[src/rtl/mult_load_sequencer.sv]
// Sequencer for the parallel multiplier datapath: accepts an operand pair, pulses the
// loader, waits out the multiplier latency, then holds the captured lane products for downstream.
module mult_load_sequencer #(
  parameter int MULT_LAT = 2,
  parameter int CNT_W    = 4
) (
  input  logic        clk,
  input  logic        rst_n,
  input  logic        abort,
  input  logic        in_valid,
  output logic        in_ready,
  input  logic [31:0] in_nums_a,
  input  logic [31:0] in_nums_b,
  output logic [31:0] nums_a,
  output logic [31:0] nums_b,
  output logic        load,
  input  logic [63:0] prod_in,
  output logic        out_valid,
  input  logic        out_ready,
  output logic [63:0] out_data,
  output logic        busy,
  output logic [15:0] op_count
);

  typedef enum logic [1:0] {S_IDLE, S_LOAD, S_WAIT, S_DONE} state_t;

  state_t             r_state, w_next;
  logic [CNT_W-1:0]   r_cnt;
  logic               r_load, r_out_valid;
  logic [31:0]        r_nums_a, r_nums_b;
  logic [63:0]        r_out_data;
  logic [15:0]        r_op_count;
  logic               w_accept, w_cap, w_ret;

  assign in_ready  = (r_state == S_IDLE) && !abort;
  assign busy      = (r_state != S_IDLE);
  assign w_accept  = in_valid && in_ready;
  assign w_cap     = (r_state == S_WAIT) && (r_cnt == '0);
  assign w_ret     = (r_state == S_DONE) && out_ready;

  assign nums_a    = r_nums_a;
  assign nums_b    = r_nums_b;
  assign load      = r_load;
  assign out_valid = r_out_valid;
  assign out_data  = r_out_data;
  assign op_count  = r_op_count;

  always_comb begin
    w_next = r_state;
    if (abort) begin
      w_next = S_IDLE;
    end else begin
      case (r_state)
        S_IDLE:  if (w_accept) w_next = S_LOAD;
        S_LOAD:  w_next = S_WAIT;
        S_WAIT:  if (w_cap) w_next = S_DONE;
        S_DONE:  if (w_ret) w_next = S_IDLE;
        default: w_next = S_IDLE;
      endcase
    end
  end

  always_ff @(posedge clk or negedge rst_n) begin
    if (!rst_n) r_state <= S_IDLE;
    else        r_state <= w_next;
  end

  // Abort clears only the control state; captured data and operands stay visible.
  always_ff @(posedge clk or negedge rst_n) begin
    if (!rst_n) begin
      r_cnt       <= '0;
      r_load      <= 1'b0;
      r_nums_a    <= '0;
      r_nums_b    <= '0;
      r_out_data  <= '0;
      r_out_valid <= 1'b0;
      r_op_count  <= '0;
    end else if (abort) begin
      r_cnt       <= '0;
      r_load      <= 1'b0;
      r_out_valid <= 1'b0;
    end else begin
      r_load <= w_accept;
      if (w_accept) begin
        r_nums_a <= in_nums_a;
        r_nums_b <= in_nums_b;
      end
      if (r_state == S_LOAD)
        r_cnt <= CNT_W'(MULT_LAT - 1);
      else if (r_state == S_WAIT && r_cnt != '0)
        r_cnt <= r_cnt - 1'b1;
      if (w_cap) begin
        r_out_data  <= prod_in;
        r_out_valid <= 1'b1;
      end else if (w_ret) begin
        r_out_valid <= 1'b0;
        r_op_count  <= r_op_count + 16'd1;
      end
    end
  end

endmodule

[config.mk]
export PLATFORM = ihp-sg13g2
export DESIGN_NAME = mult_load_sequencer
export DESIGN_NICKNAME = d
export VERILOG_FILES = /design/src/rtl/mult_load_sequencer.sv
export SDC_FILE = /design/constraint.sdc
export NUM_CORES = 1
export LEC_CHECK = 0
export BUFFER_PORTS_ARGS = -buffer_cell sg13g2_buf_2
export CAP_MARGIN = 10
export CORE_MARGIN = 20
export CORE_UTILIZATION = 44
export DETAILED_ROUTE_END_ITERATION = 7
export HOLD_SLACK_MARGIN = 0.08
export PLACE_DENSITY = 0.78
export SYNTH_ARGS = -nofsm -noshare
export SYNTH_HDL_FRONTEND = slang
export SYNTH_SLANG_ARGS = --single-unit
[constraint.sdc]
create_clock -name clk -period 1.1 [get_ports clk]
set_input_delay 0.055 -clock clk [delete_from_list [all_inputs] [get_ports clk]]
set_output_delay 0.055 -clock clk [all_outputs]
set_load 0.1 [all_outputs]
* Yosys cells after proc, flatten, opt, wreduce, memory -nomap -nowiden
Index checks and enable logic that the tools add are counted.
Operators by class: add/sub/neg operators 2, equality and inequality tests 6, mux-type cells 12, bitwise operators 2, reduce and logical (&&, ||, !) cells 16
Operator list (number):
- $add A16 B1 Y16 const B | 1
- $mux W4 | 3
- $ne A3 B3 Y1 const B | 3
- $mux W2 | 4
- $pmux W2 S4 | 1
- $reduce_and A3 Y1 | 2
- $reduce_bool A3 Y1 | 2
- $logic_and A1 B1 Y1 | 5
- $eq A2 B2 Y1 const B | 2
- $logic_not A4 Y1 | 1
- $mux W1 | 4
- $reduce_and A2 Y1 | 2
- $reduce_bool A4 Y1 | 1
- $sub A4 B1 Y4 const B | 1
- $eq A2 B1 Y1 const B | 1
- $logic_not A2 Y1 | 1
- $not A1 Y1 | 2
- $reduce_bool A2 Y1 | 1
- $logic_not A1 Y1 | 1
Word-level totals: register bits after elaboration 152, input port bits 133, output and inout port bits 148, logic and storage cells 46

* Longest topological paths before layout
Gate-level depths: netlist of the first run.
word-level depth 6, mapped depth 7, gate-level depth less buffers 5

* Worst setup path before layout of the first run
No wires, ideal clock.
path type register to register, from register r_state[0], to register r_nums_a[10], in the netlist nums_a[10], arrival time 1894 ps, path slack -918 ps, cell stages (with the launch flop) 8, buffers on the path 2, clock period less this slack 2018 ps, cells stage by stage dfrbpq_1 > nor2_2 > inv_1 > nor2_1 > nand2_1 > buf_4 > buf_4 > mux2_1
On the way: cells in the longest elaborated chain, start to end 4
Ends and longest elaborated chain:
- start, declared | line 27 | state_t r_state, w_next;
- start signal, assigned | line 65 | else r_state <= w_next;
- $logic_not A2 Y1 | line 35 | assign in_ready = (r_state == S_IDLE) && !abort;
- $logic_and A1 B1 Y1 | line 35
- named net in_ready | line 11 | output logic in_ready,
- $logic_and A1 B1 Y1 | line 37 | assign w_accept = in_valid && in_ready;
- $reduce_and A2 Y1 (no source line)
- end signal, assigned | line 85 | r_nums_a <= in_nums_a;
- end, declared | line 30 | logic [31:0] r_nums_a, r_nums_b;
The timed path passes the listed nets, and every way through them passes these cells. A chain may end at the register's enable or synchronous reset.

* Worst setup path after layout of the first run
from register r_state[0], to register r_out_data[50], in the netlist out_data[50]
On the way: cells in the longest elaborated chain, start to end 3
Ends and longest elaborated chain:
- $eq A2 B2 Y1 | line 38 | assign w_cap = (r_state == S_WAIT) && (r_cnt == '0);
- $logic_and A1 B1 Y1 | line 38
- $reduce_and A2 Y1 (no source line)
- end signal, assigned | line 93 | r_out_data <= prod_in;
- end, declared | line 31 | logic [63:0] r_out_data;
Every way passes these cells.

==> out/results.ini, run 1 <==
[timing]
drv_fanout = 1
tightest_slew_ns = 0.2329
post-route-period-util = 0.9913
fmax_mhz = 917.1
fin_crit_ns = 1.090
worst_clock_skew_ns = 0.008392
drv_slew = 0
max_slew_margin = 0.9071
hold_ws_ns = 0.2447
setup_viol = 0
fin_setup_tns_ns = 0
final_hold_viol_count = 0
rsz0062_at_grt = yes

[yosys]
synthCells = 374
synth_compound_area_frac = 0.008551
synth-xor-area-share = 0.02105
synth_seq_area_share = 0.6749
ys_warn_count = 1
yosys-top-cells-area = dfrbpq_1 (67%), mux2_1 (21%), buf_16 (2.5%)
synth_area_um2 = 11030
syn_nets = 507
synthDistinctLibCells = 33
synth_seq_cells = 152
synth.avg_cell_area_um2 = 29.50
synth_top_area_frac = 0.6749
synth_comb_area_leader = multiplexers
synth_ff_type = dfrbpq_1
synthMuxAreaShare = 0.2105
synth-simple-area-share = 0.04341
yosysTopAreaCell = dfrbpq_1

[grt]
grt-ovfl-total = 0
grt_pass1_vias = 5414
grt.total_usage = 0.1021
grt_max_degree = 17
grt_pass1_wl_um = 44220
antenna_found_initial = 0

[detailed_routing]
antenna_left = 0
drc_errors = 0
wl_per_cell_um = 33.82
postRouteWirelength_um = 30980
dr.pass1.iters = 4
vias_per_cell = 5.428
vias = 4972
drt-initial-drc-count = 275

[run]
maxCapViolCount = 0

[status]
violations = max-fanout violations
status = complete, but fails checks

[die]
core-area_um2 = 24470
rows = 41
dieWidth_um = 198.4
taps = 0
die_y_um = 198.4
die-area_um2 = 39340
initial_utilization = 0.4508
io_pins = 281

[placement]
dpl.hpwl_um = 20410
gp_congestion = 0.5894
dp_cells = 712
portBuffers = 280

[final_layout]
final_common_cell = buf_2
instances_no_fill = 916
fillCellCount = 865
area_growth_pct = 62.98
antenna-diode-count = 0
layout.nets = 1041
layout_common_cells = buf_2 (304), dfrbpq_1 (139), dlygate4sd3_1 (132)
layout-drive-gt1-share = 0.4400
fin_util = 0.7347

[cts]
clk_pin_slew_ns = 0.03
cts_tree = done
cts_max_level = 5
cts_buffers = 49
cts.sink_count = 152
clkLatencyLatePin_ns = 0.37
cts_root_buf = buf_8
clock_path_buffers = 3

[power_and_ir_drop]
p_per_area_nw_per_um2 = 1493
p_leak_uw = 0.6279
peakVddDrop_mv = 16.74

[worst_setup_path]
path_max_fanout = 8
criticalPathCategory = flop to flop
required_ns = 1.35
crit_arrival_ns = 1.34
start_kind = flop
cp-end-kind = flop

[min_path]
min_path_type = input pin to flop

repair_timing:
item	CTS	global route
setup buffers	0	13
resized for setup	2	22
endpoints found under the setup margin	1	93
pin swaps	0	9
hold buffers	133	0
hold endpoints to repair	149	0
Yosys cell counts (2+ instances only):
library cell    n
a21oi_1         7
and3_1          2
buf_16          6
buf_4           7
buf_8           2
dfrbpq_1      152
inv_1           4
mux2_1        128
nand2_1         6
nand2b_1        2
nand3_1         8
nand4_1         7
nor2_1          6
nor3_1          2
nor3_2          2
o21ai_1         2
xnor2_1        11
xor2_1          5
area by class of cell:
class                           instances  area (um2)  share of cell area
Clock buffer                           51        1519             0.08445
Sequential cell                       152        7470              0.4154
Timing Repair Buffer                  499        5781              0.3215
Clock inverter                          8       43.55            0.002422
Inverter                                5       34.47            0.001917
Multi-Input combinational cell        201        3135              0.1744
flip-flops by register name, indices dropped and copies added, names as in the netlist:
signal / cells
load: 1
r_cnt: 4
nums_b: 32
out_data: 64
out_valid: 1
op_count: 16
nums_a: 32
r_state: 2
critical path: stages (launching register included):
cell,delay [ns]
dfrbpq_2,0.21
nand2b_2,0.15
nor2b_2,0.07
nand3b_1,0.09
buf_4,0.11
buf_8,0.09
buf_4,0.09
mux2_1,0.15
per-stage QoR:
step                cell area (um2)  setup WS [ns]  total power (uW)
floorplan                     11120        -0.2893             17960
CTS                           17720       0.003076             26710
global placement              13970        0.02720             20000
global route                  17980       -0.03737             27580
finish                        17980       0.009547             26860
detailed placement            13970       -0.01943             20110
routing by layer:
| metal | vias to the layer above | track usage | routed length [um] |
|---|---|---|---|
| Metal5 | - | 0 | 0 |
| Metal4 | 0 | 0.002275 | 567 |
| Metal3 | 84 | 0.1396 | 12060 |
| Metal2 | 2362 | 0.2838 | 18360 |
| Metal1 | 2526 | - | - |
path summary, 6_finish.rpt:
check	start	end	slack [ns]	depth (start not counted)
worst max-delay path	r_state[0]	out_data[50]	0.01	7
worst min-delay path	prod_in[5]	out_data[5]	0.24	3
worst max register to register	r_state[0]	out_data[50]	0.01	7
worst min register to register	op_count[15]	op_count[15]	0.28	1
max in group asynchronous	rst_n	nums_b[9]	0.29	5
min in group asynchronous	rst_n	r_cnt[2]	0.33	2
power breakdown:
| part | internal, uW | switching (uW) |
|---|---|---|
| Sequential | 9910 | 700 |
| Clock | 4350 | 1940 |
| Combinational | 2410 | 7540 |
cell families after synthesis:
family / Yosys count
AO/OA/AOI/OAI: 10
buffers and inverters: 21
AND/OR/NAND/NOR: 47
flip-flops: 152
multiplexers: 128
XOR/XNOR: 16
Note: power is estimated with default switching activity, not from simulation.
==> run 2, diff against run 1 <==
PLACE_DENSITY = 0.8   (was 0.78)
REMOVE_ABC_BUFFERS = 1   (was unset)
==> run 2 against run 1 <==
Compared with the run above:
- the run ends with max-fanout violations, negative setup slack unresolved
- power down 0.13%
- combinational power about the same
- count of clock-buffer cells in the layout is 2 lower
- setup slack got worse by 0.023 ns
- non-clock buffer count grew 14
- final cell count is 1.3% higher
- hold slack hardly changed
- first-iteration DRC count fell by 4.7%
==> out/results.ini, run 2 (synthesized netlist as in run 1, its figures left out) <==
[power_and_ir_drop]
switching_share = 0.3798  ; was 0.3791
p_switching_uw = 10190  ; was 10,180 uW
power_frac_clock = 0.233  ; was 0.234
power.internal_uw = 16630  ; was 16,680 uW
seqPwrFrac = 0.396  ; was 0.395
p_leak_uw = 0.6224  ; was 0.6279 uW
combPwrFrac = 0.372  ; was 0.370
peakVddDrop_mv = 25.30  ; was 16.74 mV
p_per_area_nw_per_um2 = 1489  ; was 1493 nW/um2

[timing]
setup_viol = 12  ; was 0
drv_slew = 0  ; unchanged
fin_crit_ns = 1.113  ; was 1.090 ns
setup_ws_ns = -0.01331  ; was 0.009547 ns
max_slew_margin = 0.9056  ; was 0.9071
final_hold_viol_count = 0  ; unchanged
hold_ws_ns = 0.2444  ; was 0.2447 ns
post-route-period-util = 1.012  ; was 0.9913
worst_clock_skew_ns = 0.007063  ; was 0.008392 ns
rsz0062_at_grt = yes  ; unchanged
fin_setup_tns_ns = -0.05161  ; was 0 ns
fmax_mhz = 898.2  ; was 917.1 MHz
tightest_slew_ns = 0.2368  ; was 0.2329 ns
drv_fanout = 1  ; unchanged

[min_path]
min_path_type = input pin to flop  ; unchanged
hold_start = prod_in[54]  ; was prod_in[5]

[detailed_routing]
drt-initial-drc-count = 262  ; was 275
wl_per_cell_um = 34.39  ; was 33.82 um
antenna_left = 0  ; unchanged
drc_errors = 0  ; unchanged
vias_per_cell = 5.637  ; was 5.428
vias = 5231  ; was 4,972
dr.pass1.iters = 4  ; unchanged
postRouteWirelength_um = 31920  ; was 30,980 um

[worst_setup_path]
critical_path.startpoint = r_cnt[1]  ; was r_state[0]
cp-end-kind = flop  ; unchanged
crit_arrival_ns = 1.36  ; was 1.34 ns
criticalPathCategory = flop to flop  ; unchanged
path_max_fanout = 8  ; unchanged
start_kind = flop  ; unchanged
required_ns = 1.34  ; was 1.35 ns
reg2reg_setup_slack_ns = -0.01  ; was 0.01 ns
rr_startpoint = r_cnt[1]  ; was r_state[0]

[final_layout]
fin_util = 0.7362  ; was 0.7347
layout.nets = 1055  ; was 1,041
area_growth_pct = 63.30  ; was 62.98%
final_common_cell = buf_2  ; unchanged
largest_register_ffs = 64  ; unchanged
layout_common_cells = buf_2 (293), dfrbpq_1 (148), dlygate4sd3_1 (132)  ; was buf_2 (304), dfrbpq_1 (139), dlygate4sd3_1 (132)
antenna-diode-count = 0  ; unchanged
layout-drive-gt1-share = 0.4138  ; was 0.4400

[die]
dieWidth_um = 198.4  ; unchanged
initial_utilization = 0.4508  ; unchanged
core-area_um2 = 24470  ; unchanged
io_pins = 281  ; unchanged
rows = 41  ; unchanged
die_y_um = 198.4  ; unchanged
die-area_um2 = 39340  ; unchanged
taps = 0  ; unchanged

[grt]
grt_max_degree = 17  ; unchanged
grt_pass1_vias = 5477  ; was 5,414
grt_pass1_wl_um = 45260  ; was 44,220 um
antenna_found_initial = 0  ; unchanged
grt-ovfl-total = 0  ; unchanged
grt.total_usage = 0.1055  ; was 0.1021

[status]
violations = max-fanout violations, negative setup slack  ; was max-fanout violations
status = complete, but fails checks  ; unchanged

[cts]
clock_path_buffers = 3  ; unchanged
cts_buffers = 49  ; unchanged
cts_root_buf = buf_8  ; unchanged
clk_pin_slew_ns = 0.02  ; was 0.03 ns
cts_tree = done  ; unchanged
cts_max_level = 5  ; unchanged
cts.sink_count = 152  ; unchanged
clkLatencyLatePin_ns = 0.37  ; about the same

[run]
maxCapViolCount = 0  ; unchanged

[placement]
portBuffers = 280  ; unchanged
gp_congestion = 0.6172  ; was 0.5894
dpl.hpwl_um = 21000  ; was 20,410 um

==> run 2: final timing paths <==
path	end	depth (start not counted)
max	out_data[58]	7
min	out_data[54]	3
max reg2reg	out_data[58]	7
min reg2reg	op_count[15]	1
max in group asynchronous	nums_b[26]	6
min in group asynchronous	nums_b[16]	2
==> run 2: timing repair <==
action                                 4_1_cts  5_1_grt
pin swaps                                    2        5
resized for setup                           11       14
endpoints found under the hold margin      146        0
setup endpoints to repair                   59       98
hold buffers                               132        0
gates cloned                                 0        0
setup buffers                                4       10
==> run 2: power groups by stage <==
stage	sequential [uW]	clock [uW]	combinational, uW
floorplan	16700	0	1280
global placement	10500	0	9450
detailed placement	10600	0	9520
CTS	10600	6240	9860
global route	10700	6570	10200
finish	10600	6240	9960
==> run 2: cell type report <==
| class | count | area (um2) |
|---|---|---|
| Clock buffer | 49 | 1504 |
| Clock inverter | 8 | 43.55 |
| Fill cell | 872 | 6457 |
| Inverter | 5 | 29.03 |
| Multi-Input combinational cell | 201 | 3139 |
| Sequential cell | 152 | 7454 |
| Timing Repair Buffer | 513 | 5848 |
==> run 2: layer usage <==
| metal | vias to the layer above | routed length [um] | share of wire | GRT usage |
|---|---|---|---|---|
| Metal1 | 2557 | - | - | - |
| Metal2 | 2504 | 17860 | 0.56 | 0.2850 |
| Metal3 | 170 | 12870 | 0.40 | 0.1490 |
| Metal4 | 0 | 1183 | 0.037 | 0.004550 |
| Metal5 | - | 0 | 0 | 0 |
==> run 2: critical path, cell delays in order, from the launching register on <==
cell	delay, ns
dfrbpq_2	0.18
nor3_2	0.11
nor2b_2	0.14
nand3b_1	0.11
buf_4	0.12
buf_8	0.09
buf_8	0.09
mux2_1	0.14
==> run 2: stage by stage <==
stage	cell area [um2]	setup WS (ns)	instances	total power [uW]
after floorplan	10600	-2.489	358	17960
after global placement	14040	0.01456	724	19980
after detailed placement	14050	-0.05574	725	20110
after CTS	17840	0.003106	918	26670
after global routing	18020	-0.09255	928	27510
final	18020	-0.01331	928	26820
